$ cat src/rtl/nibble_serial_adder_pkg.sv
// Shared definitions for the nibble-serial adder: FSM encoding, nibble width
// and the elaboration-time operand width rule.
package nibble_serial_adder_pkg;

    localparam int NIBBLE_W = 4;

    typedef enum logic [1:0] {
        IDLE = 2'd0,
        RUN  = 2'd1,
        DONE = 2'd2
    } state_e;

    // Operand width must split into whole nibbles and span at least two of them.
    function automatic bit width_ok(input int w);
        return ((w % NIBBLE_W) == 0) && (w >= 2 * NIBBLE_W);
    endfunction

endpackage

$ cat src/rtl/nibble_serial_adder_if.sv
// Operand/result handshake bundle between the operand source, the adder and
// the result consumer.
interface nibble_serial_adder_if #(
    parameter int WIDTH = 16
);
    logic             in_valid;
    logic             in_ready;
    logic [WIDTH-1:0] a;
    logic [WIDTH-1:0] b;
    logic             cin;
    logic             out_valid;
    logic             out_ready;
    logic [WIDTH-1:0] sum;
    logic             cout;
    logic             ovf;
    logic             busy;

    // Operand source / result consumer side.
    modport master (
        output in_valid, a, b, cin, out_ready,
        input  in_ready, out_valid, sum, cout, ovf, busy
    );

    // Adder side.
    modport slave (
        input  in_valid, a, b, cin, out_ready,
        output in_ready, out_valid, sum, cout, ovf, busy
    );
endinterface

$ cat src/rtl/ripple_adder.sv
// 4-bit adder stage shared by every nibble cycle of the serial adder.
module ripple_adder
    import nibble_serial_adder_pkg::*;
(
    input  logic [NIBBLE_W-1:0] a,
    input  logic [NIBBLE_W-1:0] b,
    input  logic                cin,
    output logic [NIBBLE_W-1:0] sum,
    output logic                cout
);

    // Purely combinational nibble add; the carry out feeds the carry register.
    assign {cout, sum} = {1'b0, a} + {1'b0, b} + {{NIBBLE_W{1'b0}}, cin};

endmodule

$ cat src/rtl/nibble_serial_adder.sv
// Adds two WIDTH-bit operands one nibble per clock through a single 4-bit
// adder, carrying between nibbles in a register. Valid/ready on both sides.
module nibble_serial_adder
    import nibble_serial_adder_pkg::*;
#(
    parameter int WIDTH = 16
) (
    input  logic                 clk,
    input  logic                 rst_n,
    nibble_serial_adder_if.slave bus
);

    localparam int NIB   = WIDTH / NIBBLE_W;
    localparam int CNT_W = $clog2(NIB);

    if (!width_ok(WIDTH)) begin : g_width_check
        $error("nibble_serial_adder: WIDTH must be a multiple of 4 and >= 8");
    end

    state_e              state_q, state_d;
    logic [WIDTH-1:0]    a_sh_q, a_sh_d;
    logic [WIDTH-1:0]    b_sh_q, b_sh_d;
    logic [WIDTH-1:0]    sum_sh_q, sum_sh_d;
    logic                carry_q, carry_d;
    logic [CNT_W-1:0]    cnt_q, cnt_d;
    logic                cout_q, cout_d;
    logic                ovf_q, ovf_d;

    logic [NIBBLE_W-1:0] ns;
    logic                nc;
    logic                last_nib;

    ripple_adder u_nibble_add (
        .a    (a_sh_q[NIBBLE_W-1:0]),
        .b    (b_sh_q[NIBBLE_W-1:0]),
        .cin  (carry_q),
        .sum  (ns),
        .cout (nc)
    );

    assign last_nib = (cnt_q == CNT_W'(NIB - 1));

    // Next-state, operand shifting and result capture for IDLE -> RUN -> DONE.
    always_comb begin
        // NOTE: every _d gets its hold value first so no path leaves it unassigned (no latch).
        state_d  = state_q;
        a_sh_d   = a_sh_q;
        b_sh_d   = b_sh_q;
        sum_sh_d = sum_sh_q;
        carry_d  = carry_q;
        cnt_d    = cnt_q;
        cout_d   = cout_q;
        ovf_d    = ovf_q;

        case (state_q)
            IDLE: begin
                if (bus.in_valid) begin
                    a_sh_d  = bus.a;
                    b_sh_d  = bus.b;
                    carry_d = bus.cin;
                    cnt_d   = '0;
                    state_d = RUN;
                end
            end
            RUN: begin
                sum_sh_d = {ns, sum_sh_q[WIDTH-1:NIBBLE_W]};
                carry_d  = nc;
                a_sh_d   = a_sh_q >> NIBBLE_W;
                b_sh_d   = b_sh_q >> NIBBLE_W;
                cnt_d    = cnt_q + CNT_W'(1);
                if (last_nib) begin
                    // Signed overflow: like-signed operands whose top nibble sum flips sign.
                    ovf_d   = (a_sh_q[NIBBLE_W-1] == b_sh_q[NIBBLE_W-1]) &&
                              (ns[NIBBLE_W-1] != a_sh_q[NIBBLE_W-1]);
                    cout_d  = nc;
                    state_d = DONE;
                end
            end
            DONE: begin
                if (bus.out_ready) begin
                    state_d = IDLE;
                end
            end
            default: state_d = IDLE;
        endcase
    end

    // State, datapath and result registers with asynchronous clear.
    always_ff @(posedge clk or negedge rst_n) begin
        if (!rst_n) begin
            // NOTE: shift registers are cleared too so sum reads 0 straight out of reset.
            state_q  <= IDLE;
            a_sh_q   <= '0;
            b_sh_q   <= '0;
            sum_sh_q <= '0;
            carry_q  <= 1'b0;
            cnt_q    <= '0;
            cout_q   <= 1'b0;
            ovf_q    <= 1'b0;
        end else begin
            // NOTE: non-blocking so every register samples the pre-edge values.
            state_q  <= state_d;
            a_sh_q   <= a_sh_d;
            b_sh_q   <= b_sh_d;
            sum_sh_q <= sum_sh_d;
            carry_q  <= carry_d;
            cnt_q    <= cnt_d;
            cout_q   <= cout_d;
            ovf_q    <= ovf_d;
        end
    end

    assign bus.in_ready  = (state_q == IDLE);
    assign bus.out_valid = (state_q == DONE);
    assign bus.busy      = (state_q != IDLE);
    assign bus.sum       = sum_sh_q;
    assign bus.cout      = cout_q;
    assign bus.ovf       = ovf_q;

endmodule

$ cat src/flat_wrapper.sv
// flat-port wrapper written by rule: the top's interface ports become plain ports
module nibble_serial_adder_flat import nibble_serial_adder_pkg::*;
#(
    parameter int WIDTH = 16
)
  (clk, rst_n, bus_in_valid, bus_a, bus_b, bus_cin, bus_out_ready, bus_in_ready, bus_out_valid, bus_sum, bus_cout, bus_ovf, bus_busy);
  nibble_serial_adder_if #(.WIDTH(WIDTH)) bus_i ();
  input  logic clk;
  input  logic rst_n;
  input wire logic [$bits(bus_i.in_valid)-1:0] bus_in_valid;
  input wire logic [$bits(bus_i.a)-1:0] bus_a;
  input wire logic [$bits(bus_i.b)-1:0] bus_b;
  input wire logic [$bits(bus_i.cin)-1:0] bus_cin;
  input wire logic [$bits(bus_i.out_ready)-1:0] bus_out_ready;
  output wire logic [$bits(bus_i.in_ready)-1:0] bus_in_ready;
  output wire logic [$bits(bus_i.out_valid)-1:0] bus_out_valid;
  output wire logic [$bits(bus_i.sum)-1:0] bus_sum;
  output wire logic [$bits(bus_i.cout)-1:0] bus_cout;
  output wire logic [$bits(bus_i.ovf)-1:0] bus_ovf;
  output wire logic [$bits(bus_i.busy)-1:0] bus_busy;
  assign bus_i.in_valid = bus_in_valid;
  assign bus_i.a = bus_a;
  assign bus_i.b = bus_b;
  assign bus_i.cin = bus_cin;
  assign bus_i.out_ready = bus_out_ready;
  assign bus_in_ready = bus_i.in_ready;
  assign bus_out_valid = bus_i.out_valid;
  assign bus_sum = bus_i.sum;
  assign bus_cout = bus_i.cout;
  assign bus_ovf = bus_i.ovf;
  assign bus_busy = bus_i.busy;
  nibble_serial_adder #(.WIDTH(WIDTH)) u_core (.clk(clk), .rst_n(rst_n), .bus(bus_i));
endmodule
$ cat config.mk
export PLATFORM = ihp-sg13g2
export DESIGN_NAME = nibble_serial_adder_flat
export DESIGN_NICKNAME = d
export VERILOG_FILES = /design/src/rtl/nibble_serial_adder_pkg.sv /design/src/rtl/nibble_serial_adder_if.sv /design/src/rtl/ripple_adder.sv /design/src/rtl/nibble_serial_adder.sv /design/src/flat_wrapper.sv
export SDC_FILE = /design/constraint.sdc
export NUM_CORES = 1
export LEC_CHECK = 0
export BUFFER_PORTS_ARGS = -buffer_cell sg13g2_buf_2
export CAP_MARGIN = 15
export CELL_PAD_IN_SITES_DETAIL_PLACEMENT = 1
export CELL_PAD_IN_SITES_GLOBAL_PLACEMENT = 1
export CORE_MARGIN = 20
export CORE_UTILIZATION = 39
export DETAILED_ROUTE_END_ITERATION = 7
export GPL_TIMING_DRIVEN = 0
export HOLD_SLACK_MARGIN = 0.08
export PLACE_DENSITY = 0.83
export SLEW_MARGIN = 15
export SYNTH_ARGS = -nofsm -noshare
export SYNTH_HDL_FRONTEND = slang
export SYNTH_HIERARCHICAL = 1
export SYNTH_SLANG_ARGS = --single-unit
$ cat constraint.sdc
create_clock -name clk -period 0.9 [get_ports clk]
set_input_delay 0.135 -clock clk [delete_from_list [all_inputs] [get_ports clk]]
set_output_delay 0.135 -clock clk [all_outputs]
set_load 0.05 [all_outputs]
# Word-level counts from Yosys, hierarchy flattened
# Index checks and enable logic that the tools add are counted.
# totals
elab_cells	38
regBits	55
# classes
reduce_logical	7
eq_ne	8
mux	12
add_sub_neg	3
# op_table
operator	count
$pmux W16 S2	2
$mux W16	2
$mux W2	4
$pmux W2 S3	1
$add A4 B4 Y5	1
$add A5 B1 Y5	1
$eq A2 B2 Y1 const B	2
$ne A2 B2 Y1 const B	2
$pmux W2 S2	1
$reduce_and A2 Y1	2
$reduce_bool A2 Y1	2
$reduce_and A3 Y1	1
$add A2 B1 Y2 const B	1
$eq A2 B1 Y1 const B	1
$logic_not A2 Y1	1
$ne A2 B1 Y1 const B	1
$pmux W1 S2	1
$eq A1 B1 Y1	1
$logic_and A1 B1 Y1	1
$mux W1	1
$ne A1 B1 Y1	1

# Logic depth before layout (Yosys ltp)
# Gate-level depths: netlist (run 1).
# logic_depth
word_depth	4
ltp_mapped	7
ltp_nobuf	7

# Hierarchy
# The synthesis (run 1) kept the hierarchy.
# by_module_without_submodules
module	area_per_inst_um2	n_inst	cells_each
nibble_serial_adder	4615.7	1	181
ripple_adder	243.1	1	21

# Worst setup path before layout (run 1)
# OpenSTA, ideal clock, no wires.
# synth_path
path_kind	register -> output
start	register u_core.state_q[1]
end	output port bus_busy
path_stages_with_launch	4
required_ps	765
t_arrival_ps	970
path_buffers	1
path_slack_ps	-205
path_cell_list	dfrbpq_1 > buf_2 > nor2_1 > inv_1
# synth_via
elab_chain_len	1
# synth_lines
item	line_no	source
from (decl)	nibble_serial_adder.sv:20	state_e state_q, state_d;
from (signal assigned)	nibble_serial_adder.sv:102	state_q <= state_d;
$reduce_bool A2 Y1	nibble_serial_adder.sv:115	assign bus.busy = (state_q != IDLE);
to (decl)	flat_wrapper.sv:20	output wire logic [$bits(bus_i.busy)-1:0] bus_busy;
# No other way between the ends.

# Worst setup path after layout (run 1)
# layout_path
start	register u_core.a_sh_q[0]
end	register u_core.ovf_q, in the netlist u_core/bus.ovf
# layout_via
elab_chain_len	4
# layout_lines
item	line_no	source
from (decl)	nibble_serial_adder.sv:21	logic [WIDTH-1:0] a_sh_q, a_sh_d;
from (signal assigned)	nibble_serial_adder.sv:103	a_sh_q <= a_sh_d;
$add A4 B4 Y5	ripple_adder.sv:13	assign {cout, sum} = {1'b0, a} + {1'b0, b} + {{NIBBLE_W{1'b0}}, cin};
$add A5 B1 Y5	ripple_adder.sv:13	
named net u_core.ns[3]	nibble_serial_adder.sv:29	logic [NIBBLE_W-1:0] ns;
$ne A1 B1 Y1	nibble_serial_adder.sv:74	(ns[NIBBLE_W-1] != a_sh_q[NIBBLE_W-1]);
$logic_and A1 B1 Y1	nibble_serial_adder.sv:73	ovf_d = (a_sh_q[NIBBLE_W-1] == b_sh_q[NIBBLE_W-1]) &&
to (signal assigned)	nibble_serial_adder.sv:109	ovf_q <= ovf_d;
to (decl)	nibble_serial_adder.sv:27	logic ovf_q, ovf_d;
# The timed path passes the listed nets, and every way through them passes these cells.
# A chain may end at the register's enable or synchronous reset.

==> key figures, run 1 <==
Synth
  • Synthesized area per cell: about 24 um2
  • Seq/Total Area, Yosys: a little under three fifths
  • Flops & latches, synth: 55
  • Count of cell types in the netlist: 24
  • Area leader, netlist: dfrbpq_1
  • Top_reg_cell synth: dfrbpq_1
  • Cells after Synth: roughly 200
  • Share of the synthesized area in the top cell type: 55.5%
  • Largest family of logic cells by synthesized area: multiplexers
  • Compound-cell area share of the yosys netlist: 4.66%
  • Most numerous cell in the Yosys netlist: mux2_1
  • XOR/XNOR Fraction of Synth Area: under 10%
  • Synth top cells by count: mux2_1 (69), dfrbpq_1 (55), o21ai_1 (14)
  • Synth Net Count: between 200 and 250
  • Syn Std Cell Area: just under 5000 um2
  • Area contributors post-synth: dfrbpq_1 (55%), mux2_1 (26%), buf_8 (2.9%), o21ai_1 (2.6%), buf_16 (1.9%)
  • Post-synthesis simple-gate area fraction: 5.68%
  • Synthesis Warnings: 5
  • Mux cell area share after synthesis: roughly a quarter

STA
  • Unrepaired setup endpoints after global routing: true
  • Worst Tran Pin Value: roughly 0.24 ns
  • Final period utilization: 123%
  • Slew Viols, Final: 0
  • Final min period: 1.11 ns
  • Fin worst setup slack: -0.208 ns
  • WHS: roughly 0.10 ns
  • Clk_skew: between 0.009 and 0.01 ns
  • Final hold vios: 0
  • Slew headroom: between 90% and 100%
  • Final setup vio count: 45
  • Fmax: approximately 0.90 GHz
  • Max-fanout violation count: 0

Routing
  • DRC Markers: 0
  • DR WL/cell: around 30 um
  • 1st-iter DRT viols: 90
  • Final ANT Viol Nets: 0
  • DR vias: between 1500 and 2000
  • Vias per cell: roughly 5.7
  • WL final: 10400 um
  • Drt pass-1 iters: 4

Floorplan
  • Row cnt: 28
  • Tapcell Cnt: 0
  • CORE AREA: 11800 um2
  • Die H: roughly 150 um
  • Top-Level Pins: 58
  • Die area: roughly 23000 um2
  • Initial core utilization: between 40% and 50%
  • Die extent in x: ~150 um

Setup path
  • R2r setup slk: -0.21 ns
  • CP Launch Type: flop
  • Critical Path Sink Type: flop
  • Worst Path Arrival: 1.24 ns
  • CP cell instances: a21oi_2, nor3_2, o21ai_1, xnor2_1, nand2b_1, o21ai_1, mux2_1
  • CP max stage cell: dfrbpq_2
  • Max stage delay on crit path: between 0.2 and 0.25 ns
  • Crit path required time: 1.03 ns
  • Setup CP Type: flop to flop
  • Worst-path fanout max: 4
  • Most frequent CP cell: o21ai_1

Placed design
  • Port Buffers: between 50 and 60
  • Gpl congestion: approximately 0.53
  • Hpwl dp: around 7300 um

Global route
  • Largest net degree at the start of global routing: 9
  • Initial antenna violation count: 0
  • Remaining Overflow, GRT: 0
  • Tot GR Track Use: between 6 and 7%
  • First-pass GRT wire length: about 15000 um
  • Vias in the first global route: ~2100

Pwr
  • Sw Share: 28.2%
  • Clock Power Share: 7.4%
  • P_leak: between 300 and 400 nW
  • Total Power: approximately 14 mW
  • Comb pwr share: about 52%
  • Psw: 3.87 mW
  • Sequential power share: slightly above 40%
  • Int Pwr: between 9 and 10 mW
  • PwrDens: approximately 2000 nW/um2
  • Worst VDD drop: about 15000 uV

Cells and area
  • Fraction of layout cells with a size suffix above 1: about a third
  • Area growth syn-to-layout: 37.6%
  • Fill count: 700
  • # diodes: 0
  • Final nets: 370

Clock tree
  • CTS tree: done
  • Worst skew pair latency: between 0.2 and 0.3 ns
  • Max Root-Sink Buffers: 2
  • Clock Root Buffer: buf_4
  • CTS buffer count: 9
  • H-tree Lvls: 3
  • Clk pin slew, worst setup/hold paths: 0.06 ns
  • TritonCTS sink count: 55

Job
  • Max-Cap Viols: 0

Hold path
  • Hold Crit Class: primary input to flop

Status
  • Violated checks: negative setup slack
  • Status: finished, violations left
-- routing by layer --
| metal | wire length, um | vias to the layer above | track usage, % |
|---|---|---|---|
| Metal2 | 6070 | 895 | 15.9 |
| Metal1 | - | 1023 | - |
| Metal4 | 69 | 0 | 0 |
| Metal5 | 0 | - | 0 |
| Metal3 | 4310 | 18 | 9.25 |
-- kinds of logic (layout without fill, tap and decap cells) --
kind of cell    count (synthesis)  after routing
compound gates                 23             23
flops                          55             55
mux                            69             69
buf+inv                        18            154
xor+xnor                        8              8
simple gates                   29             29
-- state kept, by name, indices dropped and copies added, names as in the netlist --
name             count
u_core/bus.cout      1
u_core/state_q       2
u_core/carry_q       1
u_core/bus.ovf       1
u_core/a_sh_q       16
u_core/bus.sum      16
u_core/b_sh_q       16
u_core/cnt_q         2
-- cell type report --
type	instances	area [um2]	area share [%]
Clock inverter	1	5.44	0.0814
Multi-Input combinational cell	129	1890	28.2
Sequential cell	55	2710	40.5
Inverter	8	45.4	0.678
Clock buffer	15	174	2.60
Buffer	8	298	4.45
Timing Repair Buffer	122	1570	23.4
-- power by group through the flow --
stage	Clock, mW	Sequential (mW)	Combinational [mW]
2_1_floorplan	0	6.07	3.44
5_1_grt	1.11	5.65	7.53
6_report	1.01	5.55	7.14
4_1_cts	1.02	5.53	6.93
3_5_place_dp	0	5.58	5.12
3_3_place_gp	0	5.54	4.86
-- through the flow --
step	setup TNS [ns]	setup WS, ns	cell area (um2)	utilization (%)	std cells
6_report	-2.82	-0.208	6690	56.7	338
4_1_cts	-2.82	-0.186	6630	56.3	331
3_5_place_dp	-26.25	-0.734	5530	46.9	278
3_3_place_gp	-7.93	-0.155	5390	45.7	259
2_1_floorplan	-0.0303	-0.0303	4870	-	202
5_1_grt	-4.71	-0.316	6690	56.7	338
-- final timing paths --
kind	from	endpoint	cells after the start
setup / recovery	u_core/a_sh_q[0]	u_core/bus.ovf	7
hold / removal	bus_b[13]	u_core/b_sh_q[13]	3
setup reg to reg	u_core/a_sh_q[0]	u_core/bus.ovf	7
hold reg to reg	u_core/a_sh_q[14]	u_core/a_sh_q[14]	2
max in group asynchronous	rst_n	u_core/bus.sum[1]	4
min in group asynchronous	rst_n	u_core/bus.sum[5]	2
-- cells in the final DEF (no fill, tap or decap), types with 5 or more instances in the layout --
cell and count:
mux2_1 69, dfrbpq_2 9, nand2_1 6, dlygate4sd3_1 5, dfrbpq_1 46, buf_1 44
buf_8 12, buf_2 60, xnor2_1 6, o21ai_1 14, buf_4 9, inv_1 8
buf_16 15, a22oi_1 5, nor2_2 6
-- critical path, delay by kind of cell, from the launching register on --
kind	cells	cell delay, ns
xor+xnor	1	0.17
simple gates	2	0.13
flops	1	0.22
compound gates	3	0.37
mux	1	0.11
-- what timing repair did --
action                     CTS  global route
hold buffers                 4             1
setup buffers               35            12
setup endpoints to repair   57            57
hold endpoints to repair     4             1
gates resized for setup     71            15
pin swaps                   17             9
No activity file was read; power rests on OpenSTA's default activity.
==> inputs of run 2 (changes only) <==
- PLACE_DENSITY: 0.83 -> unset
- PLACE_DENSITY_LB_ADDON: unset -> 0.1
==> run 2 against run 1 <==
Against the previous run:
- the run still ends with negative setup slack unresolved
- core utilization is 0.092 points lower
- clock skew shrank 0.0020 ns
- final area shrank 0.16%
- global-route usage is essentially flat
- highest routed layer unchanged
- largest cell class unchanged
- critical path depth unchanged
- final cell count fell by 1.8%
- total power is 0.42% lower
- combinational power barely moved
- largest power group unchanged
- wire length decreased by 5.7%
==> key figures, run 2 (synthesized netlist as in run 1, its figures left out) <==
Status
  • Status: finished, violations left
  • Violated checks: negative setup slack

Setup path
  • R2r setup slk: -0.16 ns
  • Critical Path Sink Type: flop
  • CP cell instances: a22oi_1, inv_1, o21ai_1, xnor2_1, nand2b_1, o21ai_1, mux2_1
  • Family with the most delay on the worst path: compound AO/OA/AOI/OAI gates
  • Worst Path Arrival: 1.18 ns
  • CP max stage cell: dfrbpq_2
  • Setup CP Type: flop to flop
  • Worst-path fanout max: 4
  • Most frequent CP cell: o21ai_1
  • Worst R2R End: u_core/bus.ovf
  • CP bufs+invs: 1
  • Crit path required time: 1.02 ns
  • FF-to-FF Start: u_core/b_sh_q[1]
  • Max stage delay on crit path: between 0.2 and 0.25 ns
  • R2R cell count: 7
  • CP Launch Type: flop

Placed design
  • Gpl congestion: approximately 0.52
  • DP Area: roughly 5500 um2
  • Port Buffers: 57
  • Hpwl dp: about 7000 um

Hold path
  • Hold worst-path end: u_core/b_sh_q[14]
  • Hold Crit Class: primary input to flop
  • Worst hold stages: 3
  • HP Start: bus_b[14]

Cells and area
  • Final nets: approximately 360
  • Commonest non-fill, non-tap cell in the layout: mux2_1
  • Fill count: 701
  • Leading cell types in the layout, fill and taps excluded: mux2_1 (69), buf_2 (57), dfrbpq_1 (46)
  • Design area: roughly 6700 um2
  • Area growth syn-to-layout: 37.4%
  • Fraction of layout cells with a size suffix above 1: around a third
  • Final Core Density: around 57%
  • # diodes: 0

Routing
  • Final ANT Viol Nets: 0
  • Vias per cell: between 5 and 6
  • WL final: 9860 um
  • DR vias: 1837
  • 1st-iter DRT viols: 82
  • DRC Markers: 0
  • Drt pass-1 iters: 4
  • DR WL/cell: 29.7 um

STA
  • Final period utilization: 118%
  • Fin worst setup slack: -0.161 ns
  • WHS: around 0.11 ns
  • Final min period: 1.06 ns
  • Clk_skew: 0.00763 ns
  • Worst Tran Pin Value: between 0.2 and 0.25 ns
  • Max-fanout violation count: 0
  • Slew headroom: a little over 90%
  • Final setup vio count: 39
  • Fmax: 0.942 GHz
  • Final hold vios: 0
  • Unrepaired setup endpoints after global routing: true
  • Slew Viols, Final: 0

Clock tree
  • Worst skew pair latency: about 0.24 ns
  • TritonCTS sink count: 55
  • CTS tree: done
  • Clock Root Buffer: buf_4
  • Max Root-Sink Buffers: 2
  • CTS buffer count: 9
  • H-tree Lvls: 3
  • Clk pin slew, worst setup/hold paths: ~0.050 ns

Pwr
  • Total Power: 13.6 mW
  • Worst VDD drop: 13400 uV
  • PwrDens: around 2000 nW/um2
  • P_leak: between 300 and 400 nW

Floorplan
  • Row cnt: 28
  • CORE AREA: 11800 um2
  • Die area: between 20000 and 25000 um2
  • Die H: approximately 150 um
  • Tapcell Cnt: 0
  • Die extent in x: approximately 150 um
  • Initial core utilization: between 40 and 50%
  • Top-Level Pins: 58

Global route
  • Initial antenna violation count: 0
  • Remaining Overflow, GRT: 0
  • First-pass GRT wire length: about 16000 um
  • Largest net degree at the start of global routing: 9
  • Vias in the first global route: roughly 2200
  • Tot GR Track Use: a little over 6%

Job
  • Max-Cap Viols: 0
==> run 2: tightest hold or removal path: cells and delay by family <==
kind	cells	cell delay, ns
buffers and inverters	1	0.06
AOI/OAI and AO/OA	2	0.12
==> run 2: final cells by class <==
cell class | count | area (um2) | area share, %
sequential | 55 | 2710 | 40.6
multi-input combinational | 129 | 1890 | 28.3
timing repair buffer | 115 | 1550 | 23.2
buffer | 9 | 307 | 4.59
clock buffer | 15 | 174 | 2.61
inverter | 8 | 45.4 | 0.679
clock inverter | 1 | 5.44 | 0.0815
==> run 2: routing by layer <==
metal	up-vias	wire length, um	track usage (%)
Metal1	1014	-	-
Metal5	-	0	0
Metal2	814	5670	15.7
Metal3	9	4150	9.34
Metal4	0	38	0
==> run 2: power breakdown <==
part / internal (mW) / switching, mW
clock network: 0.447 / 0.538
registers: 5.00 / 0.535
logic: 4.43 / 2.70
==> run 2: per-stage QoR <==
stage                     TNS, ns  instances  worst slack (ns)
final                       -1.69        332            -0.161
after global routing        -4.37        332            -0.233
after detailed placement   -25.90        279            -0.734
after global placement     -10.11        259            -0.192
after CTS                   -2.55        330            -0.137
after floorplan           -0.0303        202           -0.0303
==> run 2: worst max path at each step <==
| stage | from | end | slack [ns] | depth (start not counted) |
|---|---|---|---|---|
| 3_3_place_gp | rst_n | u_core/bus.sum[3] | -0.19 | 1 |
| 6_report | u_core/b_sh_q[1] | u_core/bus.ovf | -0.16 | 7 |
| 3_5_place_dp | u_core/state_q[0] | u_core/a_sh_q[10] | -0.73 | 9 |
| 4_1_cts | u_core/carry_q | u_core/bus.ovf | -0.14 | 7 |
| 2_1_floorplan | u_core/b_sh_q[1] | u_core/bus.ovf | -0.03 | 7 |
| 5_1_grt | u_core/a_sh_q[1] | u_core/bus.ovf | -0.23 | 7 |
==> run 2: what timing repair did <==
action | in CTS | in global routing
gates resized for setup | 68 | 11
setup buffers | 31 | 5
setup endpoints to repair | 57 | 57
hold endpoints to repair | 5 | 0
hold buffers | 5 | 0
pin swaps | 9 | 4
==> inputs of run 3 (changes only) <==
- SKIP_CTS_REPAIR_TIMING: unset -> 1
==> run 3 against run 2 <==
Against the previous run:
- the run still ends with negative setup slack unresolved
- combinational power increased by 4.3%
- count of clock-buffer cells in the layout unchanged
- flip-flop and latch count unchanged
- first-iteration DRC count decreased by 16%
- setup slack improved by 0.015 ns
- register-to-register slack about the same
- critical path type unchanged
- largest cell class unchanged
- maximum frequency increased by 1.4%
- via count increased by 2.2%
- final area increased by 2.5%
- clock power decreased by 0.5%
- hold slack got worse by 0.0053 ns
==> key figures, run 3 (synthesized netlist as in run 1, its figures left out) <==
Clock tree
  • CTS tree: done
  • Worst skew pair latency: 0.24 ns
  • H-tree Lvls: 3
  • CTS buffer count: 9
  • TritonCTS sink count: 55
  • Clock Root Buffer: buf_4
  • Clk pin slew, worst setup/hold paths: 0.05 ns
  • Max Root-Sink Buffers: 2

Pwr
  • P_leak: 350 nW
  • Total Power: ~14 mW
  • Psw: about 3.8 mW
  • Clock Power Share: 7.0%
  • Int Pwr: 10.1 mW
  • Worst VDD drop: between 15000 and 20000 uV
  • Sw Share: a little over a quarter
  • PwrDens: 2040 nW/um2
  • Sequential power share: 39.7%
  • Comb pwr share: approximately 53%

Placed design
  • Port Buffers: 57
  • Gpl congestion: between 0.5 and 0.6
  • DP Area: about 5500 um2
  • Inst Count DP: approximately 280
  • Hpwl dp: 6980 um

Routing
  • Vias per cell: roughly 5.6
  • DR vias: approximately 1900
  • 1st-iter DRT viols: 69
  • Drt pass-1 iters: 4
  • WL final: 9820 um
  • DRC Markers: 0
  • DR WL/cell: just under 30 um
  • Final ANT Viol Nets: 0

Global route
  • Tot GR Track Use: under 10%
  • First-pass GRT wire length: ~14000 um
  • Largest net degree at the start of global routing: 9
  • Initial antenna violation count: 0
  • Vias in the first global route: between 2000 and 2500
  • Remaining Overflow, GRT: 0

STA
  • Final min period: 1.05 ns
  • Final period utilization: 116%
  • Unrepaired setup endpoints after global routing: true
  • Fmax: between 0.9 and 1 GHz
  • Clk_skew: ~0.0065 ns
  • Fin worst setup slack: -0.146 ns
  • Setup_tns: -3.88 ns
  • Worst Tran Pin Value: approximately 0.24 ns
  • Final setup vio count: 51
  • Slew Viols, Final: 0
  • Max-fanout violation count: 0
  • Slew headroom: around nine tenths
  • Final hold vios: 0

Setup path
  • Crit path required time: 1.02 ns
  • Worst Path Arrival: ~1.2 ns
  • Setup CP Type: flop to flop
  • Worst R2R End: u_core/bus.ovf
  • CP Launch Type: flop
  • Worst-path fanout max: 4
  • FF-to-FF Start: u_core/b_sh_q[1]
  • R2r setup slk: -0.15 ns
  • Critical Path Sink Type: flop
  • R2R cell count: 7

Cells and area
  • Final nets: approximately 370
  • Register Area: approximately 2700 um2
  • Finished Layout Cells: between 300 and 400
  • Final Core Density: about 58%
  • Fill count: roughly 700
  • # diodes: 0
  • Area growth syn-to-layout: 40.9%
  • Design area: roughly 6800 um2
  • Area of the multi-input gates: about 1900 um2
  • Leading cell types in the layout, fill and taps excluded: mux2_1 (69), buf_2 (57), dfrbpq_1 (46)
  • Commonest non-fill, non-tap cell in the layout: mux2_1
  • Fraction of layout cells with a size suffix above 1: 35.9%

Floorplan
  • CORE AREA: about 12000 um2
  • Die area: 23000 um2
  • Row cnt: 28
  • Die extent in x: 152 um
  • Die H: 152 um
  • Top-Level Pins: 58
  • Tapcell Cnt: 0
  • Initial core utilization: 41.2%

Hold path
  • Hold worst-path end: u_core/b_sh_q[14]
  • Hold Crit Class: primary input to flop
  • HP Start: bus_b[14]
  • Worst hold stages: 3

Status
  • Status: finished, violations left
  • Violated checks: negative setup slack

Job
  • Max-Cap Viols: 0
-- run 3: cell types whose count changed in the layout (fill, tap and decap cells not counted), sizes merged --
| cell | delta |
|---|---|
| buf | +5 |
-- run 3: worst max-delay path by stage --
stage / start / to / slack [ns] / depth (start not counted)
6_report: u_core/b_sh_q[1] / u_core/bus.ovf / -0.15 / 7
5_1_grt: u_core/a_sh_q[1] / u_core/bus.ovf / -0.25 / 7
4_1_cts: u_core/state_q[0] / u_core/a_sh_q[11] / -0.76 / 9
3_5_place_dp: u_core/state_q[0] / u_core/a_sh_q[10] / -0.73 / 9
3_3_place_gp: rst_n / u_core/bus.sum[3] / -0.19 / 1
2_1_floorplan: u_core/b_sh_q[1] / u_core/bus.ovf / -0.03 / 7
-- run 3: power groups by stage --
| stage | Sequential, mW | Combinational [mW] | Clock [mW] |
|---|---|---|---|
| detailed placement | 5.58 | 5.12 | 0 |
| global placement | 5.55 | 4.93 | 0 |
| global route | 5.66 | 7.85 | 1.10 |
| finish | 5.54 | 7.44 | 0.980 |
| CTS | 5.53 | 5.13 | 1.02 |
| floorplan | 6.07 | 3.44 | 0 |
-- run 3: worst max-delay path: stages, from the launching register on --
cell and delay, ns:
dfrbpq_2 0.21, a22oi_1 0.09, inv_1 0.05, o21ai_1 0.15, xnor2_1 0.16, nand2b_1 0.08
o21ai_1 0.09, mux2_1 0.10
-- run 3: final cells by class --
type                    instances  share of cell area (%)
inverters                       8                   0.663
multi-input cells             129                    27.6
repair buffers                120                    25.1
clock inverters                 1                  0.0795
clock buffers                  15                    2.55
plain buffers                   9                    4.48
flip-flops and latches         55                    39.6
-- run 3: metrics by stage --
stage / hold WS (ns) / worst slack, ns
after detailed placement: 0.291 / -0.734
after floorplan: 0.232 / -0.0303
after CTS: 0.0469 / -0.760
after global routing: 0.0899 / -0.247
after global placement: 0.287 / -0.192
final: 0.100 / -0.146
-- run 3: layer usage --
layer | vias up | global-route usage (%) | routed length [um]
Metal3 | 8 | 8.85 | 4140
Metal2 | 850 | 13.6 | 5640
Metal1 | 1020 | - | -
Metal4 | 0 | 0 | 34
Metal5 | - | 0 | 0
